==> config.mk <==
export PLATFORM = asap7
export DESIGN_NAME = instruction_fetch
export DESIGN_NICKNAME = d
export VERILOG_FILES = /design/src/rtl/instruction_fetch.sv
export SDC_FILE = /design/constraint.sdc
export NUM_CORES = 1
export LEC_CHECK = 0
export ABC_CLOCK_PERIOD_IN_PS = 1740
export BUFFER_PORTS_ARGS = -buffer_cell BUFx2_ASAP7_75t_R
export CAP_MARGIN = 20
export CORE_ASPECT_RATIO = 1.2
export CORE_MARGIN = 1
export CORE_UTILIZATION = 45
export CORNER = WC
export DETAILED_ROUTE_END_ITERATION = 12
export HOLD_SLACK_MARGIN = 8.0
export PLACE_DENSITY = 0.7
export SLEW_MARGIN = 20
export SYNTH_ARGS = -nofsm -noshare
export SYNTH_HDL_FRONTEND = slang
export SYNTH_SLANG_ARGS = --single-unit
==> constraint.sdc <==
# times in ps, capacitances in fF
create_clock -name clk -period 1740 [get_ports clk]
set_input_delay 87 -clock clk [delete_from_list [all_inputs] [get_ports clk]]
set_output_delay 87 -clock clk [all_outputs]
set_load 5 [all_outputs]
==> src/rtl/instruction_fetch.sv <==
// Instruction fetch front end: owns the PC, issues one imem request per
// phase_fetch, and hands the fetched word plus its PCs to decode. Redirects
// may arrive at any time; an in-flight fetch they overtake is drained and
// dropped before refetching at the redirect target.
module instruction_fetch #(
  parameter int              XLEN         = 32,
  parameter logic [XLEN-1:0] RESET_VECTOR = '0,
  parameter logic [31:0]     NOP_INST     = 32'h0000_0013
) (
  input  logic            clk,
  input  logic            rst,
  input  logic            phase_fetch,
  input  logic            redirect_en,
  input  logic [XLEN-1:0] redirect_pc,
  output logic            imem_req,
  output logic [XLEN-1:0] imem_addr,
  input  logic            imem_ack,
  input  logic [31:0]     imem_rdata,
  output logic [31:0]     inst,
  output logic [XLEN-1:0] curr_pc_fd,
  output logic [XLEN-1:0] next_pc_fd,
  output logic            fetch_valid,
  output logic            stall_fetch,
  output logic            misaligned_fault
);

  localparam logic [XLEN-1:0] INST_BYTES = XLEN'(4);

  typedef enum logic [1:0] {IDLE, REQ, DISCARD} state_t;

  state_t          state, state_n;
  logic [XLEN-1:0] pc, pc_n;
  logic            pending_redirect, pending_n;
  logic [XLEN-1:0] pending_pc, pending_pc_n;
  logic            req_n, fv_n, fault_n;
  logic [XLEN-1:0] addr_n, curr_n, next_n;
  logic [31:0]     inst_n;
  logic [XLEN-1:0] fetch_addr, target;

  function automatic logic is_aligned(input logic [XLEN-1:0] a);
    return (a[1:0] == 2'b00);
  endfunction

  // A redirect seen in IDLE takes effect on this very fetch.
  assign fetch_addr = redirect_en ? redirect_pc : pc;
  // While draining, the newest redirect target wins, even in the ack cycle.
  assign target     = redirect_en ? redirect_pc : pending_pc;

  assign stall_fetch = (state != IDLE);

  // FSM state register.
  always_ff @(posedge clk or posedge rst) begin
    if (rst) state <= IDLE;
    else     state <= state_n;
  end

  // Next-state and next-output logic; pulse outputs default low.
  always_comb begin
    state_n      = state;
    pc_n         = pc;
    pending_n    = pending_redirect;
    pending_pc_n = pending_pc;
    req_n        = imem_req;
    addr_n       = imem_addr;
    inst_n       = inst;
    curr_n       = curr_pc_fd;
    next_n       = next_pc_fd;
    fv_n         = 1'b0;
    fault_n      = 1'b0;
    case (state)
      IDLE: begin
        if (redirect_en) pc_n = redirect_pc;
        if (phase_fetch) begin
          if (is_aligned(fetch_addr)) begin
            req_n   = 1'b1;
            addr_n  = fetch_addr;
            state_n = REQ;
          end else begin
            fault_n = 1'b1;
          end
        end
      end
      REQ: begin
        if (redirect_en) begin
          if (imem_ack) begin
            // Response for the overtaken fetch lands now: drop it and
            // retarget immediately without passing through DISCARD.
            pc_n      = redirect_pc;
            pending_n = 1'b0;
            if (is_aligned(redirect_pc)) begin
              addr_n = redirect_pc;
            end else begin
              req_n   = 1'b0;
              fault_n = 1'b1;
              state_n = IDLE;
            end
          end else begin
            pending_n    = 1'b1;
            pending_pc_n = redirect_pc;
            state_n      = DISCARD;
          end
        end else if (imem_ack) begin
          inst_n  = imem_rdata;
          curr_n  = imem_addr;
          next_n  = imem_addr + INST_BYTES;
          pc_n    = imem_addr + INST_BYTES;
          fv_n    = 1'b1;
          req_n   = 1'b0;
          state_n = IDLE;
        end
      end
      DISCARD: begin
        pending_pc_n = target;
        if (imem_ack) begin
          pending_n = 1'b0;
          pc_n      = target;
          if (is_aligned(target)) begin
            addr_n  = target;
            state_n = REQ;
          end else begin
            req_n   = 1'b0;
            fault_n = 1'b1;
            state_n = IDLE;
          end
        end
      end
      default: state_n = IDLE;
    endcase
  end

  // PC, redirect bookkeeping, memory request and decode-facing registers.
  always_ff @(posedge clk or posedge rst) begin
    if (rst) begin
      pc               <= RESET_VECTOR;
      pending_redirect <= 1'b0;
      pending_pc       <= '0;
      imem_req         <= 1'b0;
      imem_addr        <= '0;
      inst             <= NOP_INST;
      curr_pc_fd       <= RESET_VECTOR;
      next_pc_fd       <= RESET_VECTOR + INST_BYTES;
      fetch_valid      <= 1'b0;
      misaligned_fault <= 1'b0;
    end else begin
      pc               <= pc_n;
      pending_redirect <= pending_n;
      pending_pc       <= pending_pc_n;
      imem_req         <= req_n;
      imem_addr        <= addr_n;
      inst             <= inst_n;
      curr_pc_fd       <= curr_n;
      next_pc_fd       <= next_n;
      fetch_valid      <= fv_n;
      misaligned_fault <= fault_n;
    end
  end

endmodule

After elaboration in Yosys (flattened, before gate mapping)
Cells that the tools add are included.

word-level totals
  bits in registers = 197
  latch bits = 0
  bits in writable memories = 0
  bits in read-only memories = 0
  bits of input ports = 69
  output and inout port bits = 132
  logic and storage cells = 86
  memories = 0

cells by class
  add/sub/neg operators = 1
  multiply operators = 0
  div/mod/pow operators = 0
  order comparisons = 0
  equal/unequal tests = 14
  shift operators = 0
  multiplexer cells = 47
  bitwise gates (word level) = 1
  reduce and logical (&&, ||, !) cells = 13

operator list
  kind                                                                    count
  32-bit 2-to-1 mux                                                       15
  32-bit case mux with 3 select lines                                     2
  32-bit case mux with 2 select lines                                     1
  32-bit by 3-bit adder with 32-bit output (second input constant)        1
  1-bit 2-to-1 mux                                                        19
  2-bit != test (second input constant)                                   9
  2-bit 2-to-1 mux                                                        7
  3-bit AND reduction                                                     3
  2-bit zero test                                                         4
  8-bit AND reduction                                                     1
  7-bit AND reduction                                                     1
  3-bit != test (second input constant)                                   2
  1-bit case mux with 3 select lines                                      2
  2-bit case mux with 3 select lines                                      1
  5-bit AND reduction                                                     1
  4-bit != test (second input constant)                                   1
  2-bit nonzero test                                                      2
  3-bit nonzero test                                                      1
  2-bit by 1-bit equality test with 1-bit output (second input constant)  1
  2-bit equality test (second input constant)                             1
  1-bit NOT                                                               1

Depth between registers and ports, before layout
Gate-level depths: netlist of the first run.

  word-level depth = 5
  depth in mapped cells = 9
  gate-level depth less buffers = 6

Worst setup path before layout of the first run
OpenSTA, ideal clock, no wires.

  path type = reg-to-reg
  start = register imem_addr[2]
  end = register pc[28]
  setup time = 39.6 ps
  arrival = 489.5 ps
  required time = 1700.4 ps
  setup slack = 1210.9 ps
  cell stages (with the launch flop) = 8
  path buffers = 1
  clock period less this slack = 529.1 ps
  cells stage by stage = DFFASRHQNx1 > OR5x2 > OR3x2 > BUFx6f > OR3x2 > OA21x2 > OR3x1 > AOI22x1

between the ends
  cells in the longest elaborated chain, start to end = 4

RTL lines
  element                                   RTL line  RTL
  from (decl)                               16        output logic [XLEN-1:0] imem_addr,
  from (signal assigned)                    149       imem_addr <= addr_n;
  32-bit by 3-bit adder with 32-bit output  106       pc_n = imem_addr + INST_BYTES;
  32-bit 2-to-1 mux                         102       end else if (imem_ack) begin
  32-bit 2-to-1 mux                         84        if (redirect_en) begin
  32-bit case mux with 3 select lines       70        case (state)
  to (signal assigned)                      145       pc <= pc_n;
  to (decl)                                 32        logic [XLEN-1:0] pc, pc_n;

No other way between the ends. The select of a mux whose other input is x is not followed.
A chain may end at the register's enable or synchronous reset.

Final worst setup path of the first run
  start = register state[0]
  end = register imem_addr[3]

between the ends
  cells in the longest elaborated chain, start to end = 3
  elaborated cells on any way between the ends = 13
  those cells by class = eq/ne (9); mux (1); reduce/logical (3)

RTL lines
  element                                                               RTL line  RTL
  from (decl)                                                           31        state_t state, state_n;
  from (signal assigned)                                                54        else state <= state_n;
  2-bit equality test (tied with other cells)                           70
  2-bit != test (no source line) or 3-bit nonzero test (tied branches)  -
  8-bit AND reduction (no source line)                                  -

Several ways; a longest one is shown, not always the timed one.

==> parameters.txt, run 1 <==
Parameter                              Value

Clocking
  Post-CTS Resized ... 0
  # hold bufs at CTS ... 43
  Root buffer cell ... BUFx4
  TritonCTS clock tree ... built
  H-Tree Level Count ... 4
  Clk sink count ... 195
  Clk pin slew, worst setup/hold paths ... 29 ps
  Maximum clock insertion buffer count ... 2
  Clock latency of the later-clocked register in the worst-skew pair ... 131 ps
  Post-CTS Setup Repair Bufs ... 0
  Total CTS buffers ... 17

Floorplan
  Die footprint ... 461.4 um^2
  Horizontal die dimension ... 19.78 um
  Die height ... 23.33 um
  Area of the core region ... 373.0 um^2
  Starting density of the core ... 45.74%
  Number of primary I/O pins ... 201
  Placement row count ... 78

Global route
  Pin count of the biggest net entering global routing ... 79
  Global Route Usage Sum ... 10.75%
  Number of global-route vias before repair ... 11744
  Overflow after GRT ... 0
  Global-route wire length before repair ... 6334 um

Route
  Average detailed-routed wire length per instance ... 2.306 um
  Sum of routed wire length over all layers ... 4185 um
  M2 wire length ... 1547 um
  Remaining antenna violation count after routing ... 0
  M4 layer wire length in the routed design ... 550 um
  Count of unresolved DRC violations after routing ... 0
  Pre-antenna DRT Iters ... 4
  Initial drt markers ... 418
  Number of vias per cell after detailed routing ... 7.531
  M3 layer wire length in the routed design ... 1964 um
  Vias ... 13669

Placed design
  HPWL after detailed placement ... 2903 um
  Final GP Congestion ... 0.5633
  Number of buffers added on ports ... 200

Finish
  Number of nets in the finished design ... 1715
  Area added between synthesis and finish ... 20.15%
  Fraction of final layout cells with drive strength greater than 1 ... 35.38%
  Number of filler instances in the final layout ... 1969
  Antenna fix cells ... 0

Timing
  Pins over their slew limit ... 0
  Relative slew slack ... 23.75%
  Ratio of final minimum period to clock period ... 44.09%
  Count of final hold-check violations ... 0
  Highest clock rate ... 1303 MHz
  RSZ-0062 raised after global routing ... false
  Worst-margin pin slew ... 244.0 ps
  Minimum clock period ... 767.2 ps
  Sum of negative setup slack ... 0 ps
  Worst Skew ... 9.295 ps
  Setup violations, final ... 0
  Smallest hold slack ... 21.56 ps

Worst setup path
  Kind of end point of the critical path ... register
  Required @ worst endpoint ... 1838 ps
  Startpoint type of the worst setup path ... register
  CP max FO ... 78
  Kind of critical path ... reg2reg
  Worst Path Arrival ... 866 ps

Pwr
  Clk pwr share ... 12.2%
  Switching Power ... 0.2872 mW
  Total power per unit cell area ... 3288 nW/um^2
  Relative contribution of combinational cells to total power ... 56.3%
  Internal power ... 0.3851 mW
  Standby leakage power ... 1858 nW
  Maximum ir drop on the vdd rail ... 0.001100 V
  Switching power as a share of total power ... 42.60%
  Flop pwr share ... 31.6%

Synth
  Synthesized area per cell ... 0.1379 um^2
  Count of yosys warnings during synthesis ... 1
  Number of standard cells after synthesis ... 1237
  Flop and latch count out of synthesis ... 195
  Sequential share of the synthesized area ... 43.32%
  Number of distinct library cells after synthesis ... 36
  Post-synthesis instance area ... 170.6 um^2

Run status
  Status ... finished, final reports clean

Hold path
  Class of the most critical hold timing path ... in2reg

Job
  Max capacitance violation total ... 0
-- path summary, 6_finish.rpt --
path,startpoint,endpoint,slack [ps],depth (start not counted)
min in group asynchronous,rst,next_pc_fd[29]$_DFFE_PP0P_,39,4
setup / recovery,state[0]$_DFFE_PP0P_,imem_addr[3]$_DFFE_PP0P_,973,8
hold / removal,redirect_pc[1],pending_pc[1]$_DFFE_PP0P_,22,3
setup reg to reg,state[0]$_DFFE_PP0P_,imem_addr[3]$_DFFE_PP0P_,973,8
hold reg to reg,next_pc_fd[28]$_DFFE_PP0P_,next_pc_fd[28]$_DFFE_PP0P_,83,1
max in group asynchronous,rst,inst[4]$_DFFE_PP1P_,1330,6
-- flip-flops by register name, indices dropped and copies added (netlist names) --
name              flops
curr_pc_fd           32
fetch_valid           1
imem_addr            32
imem_req              1
inst                 32
misaligned_fault      1
next_pc_fd           30
pc                   32
pending_pc           32
state                 2
-- placed cells by master (no fill, tap or decap), types with 17 or more instances in the layout --
| master | synthesis | final |
|---|---|---|
| BUFx10 | 0 | 17 |
| OA21x2 | 130 | 130 |
| TIEHIx1 | 1 | 195 |
| AOI21x1 | 22 | 22 |
| NAND2x1 | 91 | 91 |
| INVx1 | 174 | 169 |
| OR2x2 | 17 | 17 |
| OA211x2 | 38 | 38 |
| AO21x1 | 125 | 125 |
| AND2x2 | 36 | 36 |
| BUFx2 | 101 | 285 |
| AO221x1 | 66 | 66 |
| XNOR2x2 | 19 | 19 |
| AO22x1 | 31 | 31 |
| OR3x1 | 71 | 71 |
| AND3x1 | 30 | 30 |
| AOI22x1 | 27 | 27 |
| DFFASRHQNx1 | 195 | 195 |
-- worst max-delay path, stage by stage (launching register included) --
cell,delay (ps)
DFFASRHQNx1,95
BUFx6f,74
INVx3,101
AND2x2,86
AO221x1,69
AO211x2,75
BUFx2,108
OR2x2,63
OA21x2,31
-- per-layer routing --
metal	track usage (%)	vias up	part of all wire (%)
M1	-	4921	-
M4	2.498	124	13
M5	2.833	0	2.9
M2	26.73	7553	37
M6	0	0	0
M3	20.85	1071	47
M7	0	-	0
-- cell usage after synthesis --
cell type | instances | area, um^2
OR5x2 | 2 | 0.2624
TIEHIx1 | 1 | 0.04374
BUFx5 | 1 | 0.1166
DFFASRHQNx1 | 195 | 73.92
XNOR2x2 | 19 | 3.047
OR4x1 | 8 | 0.8165
AND2x2 | 36 | 3.149
AO211x2 | 1 | 0.2333
AOI211x1 | 15 | 2.624
INVx1 | 174 | 7.611
OR3x1 | 71 | 6.211
OA211x2 | 38 | 4.432
OA22x2 | 1 | 0.1458
XOR2x2 | 1 | 0.1604
AO32x1 | 4 | 0.4666
OAI21x1 | 8 | 0.9331
NAND2x1 | 91 | 7.961
OA21x2 | 130 | 13.27
OR5x1 | 2 | 0.2333
AO22x1 | 31 | 4.068
OAI22x1 | 1 | 0.1458
AOI22x1 | 27 | 3.937
AO21x1 | 125 | 10.94
NOR2x1 | 8 | 0.6998
BUFx3 | 1 | 0.08748
AND3x1 | 30 | 2.624
AO221x1 | 66 | 9.623
BUFx2 | 101 | 7.363
XNOR2x1 | 4 | 0.6998
OA222x2 | 1 | 0.1750
OR3x2 | 2 | 0.2041
OR2x2 | 17 | 1.487
OR2x4 | 1 | 0.1166
AOI21x1 | 22 | 2.566
BUFx6f | 1 | 0.1458
OR4x2 | 1 | 0.1166
-- through the flow --
step,cells,area (um^2),setup WS (ps),utilization (%),total power [mW]
detailed placement,1703,192.5,993.2,51.61,0.5897
global placement,1703,192.5,1003,51.61,0.5857
CTS,1778,201.8,986.5,54.11,0.6726
floorplan,1431,179.1,461.7,-,0.5205
finish,1815,205.0,972.8,54.96,0.6741
global route,1815,205.0,950.7,54.96,0.6974
-- power by group through the flow --
stage	sequential, mW	combinational, mW	clock, mW
6_report	0.213	0.379	0.0821
3_5_place_dp	0.215	0.375	0
4_1_cts	0.213	0.377	0.0830
2_1_floorplan	0.212	0.309	0
3_3_place_gp	0.214	0.371	0
5_1_grt	0.216	0.396	0.0861
-- cells by family after synthesis --
logic type | synth area share [%]
AO/OA/AOI/OAI | 31.39
buffers and inverters | 8.981
AND/OR/NAND/NOR | 14.00
flip-flops | 43.32
XOR/XNOR | 2.290
other | 0.02563
-- layout make-up --
cell class                 count  area [um^2]  share of cell area [%]
tie                          195        8.529                   4.160
clock inverter                14        2.610                   1.273
sequential                   195        73.92                   36.06
clock buffer                  18        3.572                   1.742
timing repair buffer         300        22.73                   11.09
inverter                     174        7.757                   3.784
tap                          156        4.549                   2.219
multi-input combinational    763        81.34                   39.68
Note: power is estimated with default switching activity, not from simulation.
==> run 2: changes to the inputs <==
--- a/config.mk
+++ b/config.mk
@@ -5,7 +5,7 @@
 export SDC_FILE = /design/constraint.sdc
 export NUM_CORES = 1
 export LEC_CHECK = 0
-export ABC_CLOCK_PERIOD_IN_PS = 1740
+export ABC_CLOCK_PERIOD_IN_PS = 780
 export BUFFER_PORTS_ARGS = -buffer_cell BUFx2_ASAP7_75t_R
 export CAP_MARGIN = 20
 export CORE_ASPECT_RATIO = 1.2
==> constraint.sdc (replaced) <==
# times in ps, capacitances in fF
create_clock -name clk -period 780 [get_ports clk]
set_input_delay 39 -clock clk [delete_from_list [all_inputs] [get_ports clk]]
set_output_delay 39 -clock clk [all_outputs]
set_load 5 [all_outputs]
==> run 2 against run 1 <==
  * Global-route usage rose by 0.63 points
  * Critical endpoint is now pc[20]$_DFFE_PP0P_
  * Largest power group unchanged
  * Fmax increased by 19%
  * Register-to-register slack got worse by 840 ps
  * First-iteration DRC count fell by 3.3%
  * Non-clock buffer count rose by 122
==> parameters.txt, run 2 (synthesis gave the netlist of run 1 again) <==
Parameter                              Value

Clocking
  TritonCTS clock tree ... built
  Clk sink count ... 195 (unchanged)
  # hold bufs at CTS ... 177 (+310%)
  Root buffer cell ... BUFx4
  H-Tree Level Count ... 4 (unchanged)
  Post-CTS Setup Repair Bufs ... 0 (unchanged)
  Clock latency of the later-clocked register in the worst-skew pair ... 132 ps (about the same)
  Total CTS buffers ... 17 (unchanged)
  Maximum clock insertion buffer count ... 2 (unchanged)
  Clk pin slew, worst setup/hold paths ... 29 ps (about the same)

Worst setup path
  Slowest stage delay, CP ... 128 ps (+20 ps)
  Kind of end point of the critical path ... register
  Critical Path Slowest Stage Cell ... DFFASRHQNx1
  Required @ worst endpoint ... 872 ps (-966 ps)
  Kind of critical path ... reg2reg
  Launch point of the worst path ... state[0]$_DFFE_PP0P_
  Worst Path Arrival ... 735 ps (-131 ps)
  CP max FO ... 50 (-36%)
  Critical-path cell list ... OR2x2 -> NAND2x1 -> BUFx5 -> AO21x1 -> AOI211x1 -> BUFx2 -> AOI21x1
  Launch point of the worst reg-to-reg path ... state[0]$_DFFE_PP0P_
  Startpoint type of the worst setup path ... register

Pwr
  Switching Power ... 0.6459 mW (+120%)
  Relative contribution of combinational cells to total power ... 57.6% (+1.3 points)
  Flop pwr share ... 30.9% (-0.7 points)
  Maximum ir drop on the vdd rail ... 0.002466 V (+120%)
  Standby leakage power ... 1983 nW (+6.7%)
  Internal power ... 0.8874 mW (+130%)
  Total power per unit cell area ... 7189 nW/um^2 (+120%)
  Clk pwr share ... 11.5% (-0.7 points)
  Switching power as a share of total power ... 42.07% (-0.53 points)
  Total design power ... 1.535 mW (+130%)

Job
  Max capacitance violation total ... 0 (unchanged)

Floorplan
  Horizontal die dimension ... 19.78 um (unchanged)
  Starting density of the core ... 45.74% (unchanged)
  Area of the core region ... 373.0 um^2 (unchanged)
  Placement row count ... 78 (unchanged)
  Die height ... 23.33 um (unchanged)
  Number of primary I/O pins ... 201 (unchanged)
  Die footprint ... 461.4 um^2 (unchanged)

Route
  Pre-antenna DRT Iters ... 4 (unchanged)
  Initial drt markers ... 404 (-3.3%)
  M4 layer wire length in the routed design ... 557 um (+1.3%)
  Average detailed-routed wire length per instance ... 2.281 um (-1.1%)
  M2 wire length ... 1640 um (+6.0%)
  Number of vias per cell after detailed routing ... 7.358 (-2.3%)
  Remaining antenna violation count after routing ... 0 (unchanged)
  Sum of routed wire length over all layers ... 4416 um (+5.5%)
  Vias ... 14245 (+4.2%)
  M3 layer wire length in the routed design ... 2104 um (+7.1%)
  Count of unresolved DRC violations after routing ... 0 (unchanged)

Finish
  Number of nets in the finished design ... 1837 (+7.1%)
  Antenna fix cells ... 0 (unchanged)
  Fraction of final layout cells with drive strength greater than 1 ... 39.78% (+4.4 points)
  Area added between synthesis and finish ... 25.16%
  Most common library cell in the layout ignoring fill and taps ... BUFx2
  Number of filler instances in the final layout ... 1975 (+0.30%)
  Non-Filler Cell Area, Final ... 213.6 um^2 (+4.2%)
  Most frequent cells in the layout ... BUFx2, DFFASRHQNx1, TIEHIx1

Timing
  Setup violations, final ... 0 (unchanged)
  Highest clock rate ... 1557 MHz (+19%)
  Worst Skew ... 12.01 ps (+2.720 ps)
  Count of final hold-check violations ... 0 (unchanged)
  Ratio of final minimum period to clock period ... 82.37% (+38 points)
  RSZ-0062 raised after global routing ... false
  Sum of negative setup slack ... 0 ps (unchanged)
  Pins over their slew limit ... 0 (unchanged)
  Smallest hold slack ... 10.81 ps (-10.75 ps)
  Minimum clock period ... 642.5 ps (-124.8 ps)
  Worst-margin pin slew ... 231.5 ps (-12.46 ps)
  Relative slew slack ... 27.64% (+3.9 points)

Global route
  Pin count of the biggest net entering global routing ... 63 (-20%)
  Global-route wire length before repair ... 6696 um (+5.7%)
  Global Route Usage Sum ... 11.38% (+0.63 points)
  Number of global-route vias before repair ... 12383 (+5.4%)
  Overflow after GRT ... 0 (unchanged)

Hold path
  Startpoint of the most critical hold path ... redirect_pc[22]
  Class of the most critical hold timing path ... in2reg

Placed design
  Number of buffers added on ports ... 200 (unchanged)
  HPWL after detailed placement ... 2988 um (+2.9%)
  Post-Place Cell Area ... 192.9 um^2 (+0.17%)
  Final GP Congestion ... 0.5771 (+2.4%)

Run status
  Status ... finished, final reports clean
-- run 2: changes by cell type in the layout (fill, tap and decap cells not counted), sizes merged --
cell / change
BUF: +124
CKINVDC: -3
-- run 2: metal layers --
| metal | global-route usage, % | up-vias | part of all wire [%] |
|---|---|---|---|
| M3 | 22.43 | 1134 | 48 |
| M1 | - | 5164 | - |
| M2 | 28.06 | 7829 | 37 |
| M6 | 0 | 0 | 0 |
| M4 | 2.600 | 118 | 13 |
| M7 | 0 | - | 0 |
| M5 | 2.788 | 0 | 2.6 |
-- run 2: worst paths after layout --
check | to | slack (ps) | cells after the start
max | pc[20]$_DFFE_PP0P_ | 138 | 7
min | pc[22]$_DFFE_PP0P_ | 11 | 6
max reg2reg | pc[20]$_DFFE_PP0P_ | 138 | 7
min reg2reg | next_pc_fd[28]$_DFFE_PP0P_ | 84 | 1
max in group asynchronous | imem_addr[23]$_DFFE_PP0P_ | 559 | 7
min in group asynchronous | curr_pc_fd[30]$_DFFE_PP0P_ | 34 | 6
-- run 2: area by class of cell --
cell class	count	area [um^2]	share of cell area, %
clock buffer	20	3.820	1.789
tap	156	4.549	2.130
inverter	174	7.786	3.646
multi-input combinational	763	81.34	38.09
tie	195	8.529	3.994
sequential	195	73.92	34.61
clock inverter	11	1.575	0.7374
timing repair buffer	422	32.03	15.00
-- run 2: power by group through the flow --
stage	clock, mW	sequential [mW]	combinational, mW
floorplan	0	0.470	0.687
global placement	0	0.477	0.830
detailed placement	0	0.479	0.837
CTS	0.179	0.474	0.875
global route	0.186	0.481	0.921
finish	0.176	0.474	0.885
-- run 2: metrics by stage --
step | util [%] | setup slack [ps] | cells
detailed placement | 51.70 | 154.8 | 1708
global placement | 51.70 | 170.7 | 1708
global route | 57.25 | 124.7 | 1936
floorplan | - | 143.7 | 1431
finish | 57.25 | 137.5 | 1936
CTS | 56.63 | 149.4 | 1916
-- run 2: worst max-delay path: cells and delay by family, from the launching register on --
kind / cells / cell delay, ps
compound gates: 3 / 89
flops: 1 / 128
buf+inv: 2 / 146
simple gates: 2 / 201
==> run 3: changes to the inputs <==
--- a/config.mk
+++ b/config.mk
@@ -5,7 +5,8 @@
 export SDC_FILE = /design/constraint.sdc
 export NUM_CORES = 1
 export LEC_CHECK = 0
-export ABC_CLOCK_PERIOD_IN_PS = 780
+export ABC_AREA = 1
+export ABC_CLOCK_PERIOD_IN_PS = 660
 export BUFFER_PORTS_ARGS = -buffer_cell BUFx2_ASAP7_75t_R
 export CAP_MARGIN = 20
 export CORE_ASPECT_RATIO = 1.2
==> constraint.sdc (replaced) <==
# times in ps, capacitances in fF
create_clock -name clk -period 660 [get_ports clk]
set_input_delay 33 -clock clk [delete_from_list [all_inputs] [get_ports clk]]
set_output_delay 33 -clock clk [all_outputs]
set_load 5 [all_outputs]
==> run 3 against run 2 <==
  * Combinational power hardly changed
  * Cell count increased by 4.4%
  * Clock-buffer cell count down 2
  * Clock skew hardly changed
  * Sequential share of layout area shrank 0.50 points
  * Cell area increased by 1.5%
  * Die area up 1.9%
  * Largest cell class unchanged
  * Critical path depth stayed put
  * Global-route usage fell by 0.48 points
  * Power grew 9.9%
==> parameters.txt, run 3 <==
Parameter                              Value

Run status
  Status ... finished, final reports clean

Timing
  Sum of negative setup slack ... 0 ps (unchanged)
  Relative slew slack ... 34.31% (+6.7 points)
  Worst Skew ... 11.99 ps (-0.02390 ps)
  Post-route setup slack ... 96.57 ps (-40.98 ps)
  Minimum clock period ... 563.4 ps (-79.02 ps)
  Highest clock rate ... 1775 MHz (+14%)
  Count of final hold-check violations ... 0 (unchanged)
  RSZ-0062 raised after global routing ... false
  Smallest hold slack ... 8.305 ps (-2.501 ps)
  Setup violations, final ... 0 (unchanged)
  Worst-margin pin slew ... 210.2 ps (-21.34 ps)
  Ratio of final minimum period to clock period ... 85.37% (+3.0 points)
  Pins over their slew limit ... 0 (unchanged)

Finish
  Fraction of final layout cells with drive strength greater than 1 ... 29.95% (-9.8 points)
  Number of filler instances in the final layout ... 2050 (+3.8%)
  Number of nets in the finished design ... 1919 (+4.5%)
  Area added between synthesis and finish ... 24.43%
  Most frequent cells in the layout ... BUFx2, INVx1, DFFASRHQNx1, TIEHIx1, NAND2x1
  Final Non-Filler Cells ... 2021 (+4.4%)
  Most common library cell in the layout ignoring fill and taps ... BUFx2
  Antenna fix cells ... 0 (unchanged)
  Final core utilization ... 56.67% (-0.58 points)

Synth
  Synthesized area per cell ... 0.1282 um^2 (-7.0%)
  Post-synthesis instance area ... 174.2 um^2 (+2.1%)
  Flop and latch count out of synthesis ... 195 (unchanged)
  Share of Yosys cell area claimed by the top area cell type ... 42.44% (-0.88 points)
  Leading post-synthesis cells by cell area ... DFFASRHQNx1, NAND2x1, AO21x1
  Main flop type after synthesis ... DFFASRHQNx1
  Number of distinct library cells after synthesis ... 31 (-14%)
  Sequential share of the synthesized area ... 42.44% (-0.88 points)
  Fraction of registers with async set or reset after synthesis ... 100.0% (unchanged)
  Top cell types by occurrence after synthesis ... INVx1, DFFASRHQNx1, NAND2x1
  Most common cell in the synthesized netlist ... INVx1
  Post-synth top area cell ... DFFASRHQNx1
  Number of standard cells after synthesis ... 1358 (+9.8%)
  Count of yosys warnings during synthesis ... 1 (unchanged)

Worst setup path
  Kind of critical path ... reg2reg
  Worst r2r dst ... inst[23]$_DFFE_PP0P_
  Slowest stage delay, CP ... 110 ps (-18 ps)
  CP max FO ... 35 (-30%)
  Critical-path cell list ... INVx2 -> NAND2x2 -> NOR2x1 -> AND2x2 -> INVx3 -> BUFx5 -> AO21x1
  Depth of the most critical reg-to-reg path ... 7 (unchanged)
  Required @ worst endpoint ... 742 ps (-130 ps)
  Total buffers and inverters traversed by the critical path ... 3 (+1)
  Startpoint type of the worst setup path ... register
  Slack of the worst reg-to-reg path ... 97 ps (-41 ps)
  Kind of cell adding the most delay to the critical path ... buffers and inverters
  Launch point of the worst reg-to-reg path ... state[0]$_DFFE_PP0P_
  Kind of end point of the critical path ... register
  Worst Path Arrival ... 646 ps (-89 ps)
  Critical Path Slowest Stage Cell ... DFFASRHQNx1

Clocking
  H-Tree Level Count ... 4 (unchanged)
  Clk pin slew, worst setup/hold paths ... 22 ps (-7 ps)
  Post-CTS Resized ... 0
  Clk sink count ... 195 (unchanged)
  Clock latency of the later-clocked register in the worst-skew pair ... 118 ps (-14 ps)
  Total CTS buffers ... 17 (unchanged)
  Maximum clock insertion buffer count ... 2 (unchanged)
  Post-CTS Setup Repair Bufs ... 0 (unchanged)
  # hold bufs at CTS ... 125 (-29%)
  TritonCTS clock tree ... built
  Root buffer cell ... BUFx8

Route
  Average detailed-routed wire length per instance ... 2.104 um (-7.7%)
  Initial drt markers ... 377 (-6.7%)
  Count of unresolved DRC violations after routing ... 0 (unchanged)
  Number of vias per cell after detailed routing ... 6.795 (-7.7%)
  Sum of routed wire length over all layers ... 4253 um (-3.7%)
  Vias ... 13732 (-3.6%)
  Remaining antenna violation count after routing ... 0 (unchanged)
  Pre-antenna DRT Iters ... 4 (unchanged)

Floorplan
  Horizontal die dimension ... 19.96 um (+0.93%)
  Placement row count ... 79 (+1.3%)
  Area of the core region ... 382.4 um^2 (+2.5%)
  Die height ... 23.55 um (+0.94%)
  Number of primary I/O pins ... 201 (unchanged)
  Die footprint ... 470.0 um^2 (+1.9%)
  Starting density of the core ... 45.54% (-0.20 points)

Pwr
  Standby leakage power ... 2084 nW (+5.1%)
  Maximum ir drop on the vdd rail ... 0.003196 V (+30%)
  Total power per unit cell area ... 7788 nW/um^2 (+8.3%)

Placed design
  Placed Cells incl. Taps ... 1861 (+9.0%)
  Number of buffers added on ports ... 200 (unchanged)
  Final GP Congestion ... 0.6074 (+5.3%)
  HPWL after detailed placement ... 3057 um (+2.3%)
  Placement Setup Slack ... 114.2 ps (-40.63 ps)

Job
  Max capacitance violation total ... 0 (unchanged)

Global route
  Pin count of the biggest net entering global routing ... 101 (+60%)
  M2 demand-to-capacity share in global routing ... 26.57% (-1.5 points)
  Overflow after GRT ... 0 (unchanged)
  Number of global-route vias before repair ... 12142 (-1.9%)
  M3 GRT Util ... 21.89% (-0.55 points)
  M4 routing resource usage after global routing ... 2.078% (-0.52 points)
  Global-route layer with the greatest usage ... M2
  Global Route Usage Sum ... 10.89% (-0.48 points)
  Global-route wire length before repair ... 6566 um (-1.9%)

Hold path
  Class of the most critical hold timing path ... in2async
-- run 3: worst register-to-register path: cells and delay by family (launching register included) --
family / cells / stage delay [ps]
AOI/OAI and AO/OA: 1 / 57
buffers and inverters: 3 / 186
DFF: 1 / 110
and+or+nand+nor: 3 / 177
-- run 3: worst max-delay path by stage --
stage	start	end	slack (ps)	cells past startpoint
after floorplan	rst	inst[0]$_DFFE_PP1P_	30	1
after detailed placement	state[0]$_DFFE_PP0P_	inst[23]$_DFFE_PP0P_	114	7
after global routing	state[0]$_DFFE_PP0P_	next_pc_fd[7]$_DFFE_PP0P_	84	8
after global placement	state[0]$_DFFE_PP0P_	next_pc_fd[9]$_DFFE_PP0P_	119	8
final	state[0]$_DFFE_PP0P_	inst[23]$_DFFE_PP0P_	97	7
after CTS	state[0]$_DFFE_PP0P_	next_pc_fd[7]$_DFFE_PP0P_	108	8
-- run 3: power by group --
group / switching [mW] / leakage (nW) / total, mW / internal [mW]
Sequential: 0.0708 / 445 / 0.522 / 0.451
Combinational: 0.541 / 1490 / 0.882 / 0.339
Clock: 0.129 / 154 / 0.284 / 0.155
-- run 3: kinds of logic after synthesis --
group,Yosys count,synth area share [%]
AOI/OAI and AO/OA,364,21.98
xor gates and xnor gates,10,0.9209
and+or+nand+nor,464,24.64
DFF,195,42.44
other,1,0.02512
buffers and inverters,324,9.996
-- run 3: per-layer routing --
layer  routed length [um]  vias to the layer above
M2                   1614                     7514
M4                    438                      126
M7                      0                        -
M5                    138                        0
M6                      0                        0
M1                      -                     5091
M3                   2063                     1001
-- run 3: metrics by stage --
step	area [um^2]	power, mW
after global routing	216.7	1.745
after floorplan	182.7	1.228
final	216.7	1.688
after global placement	197.7	1.382
after CTS	216.0	1.686
after detailed placement	198.2	1.391
-- run 3: area by class of cell --
type | instances | area, um^2 | share of cell area, %
Sequential cell | 195 | 73.92 | 34.11
Tie cell | 195 | 8.529 | 3.936
Tap cell | 158 | 4.607 | 2.126
Timing Repair Buffer | 354 | 27.12 | 12.51
Multi-Input combinational cell | 838 | 82.79 | 38.20
Inverter | 249 | 11.10 | 5.120
Clock buffer | 18 | 5.511 | 2.543
Clock inverter | 14 | 3.135 | 1.447
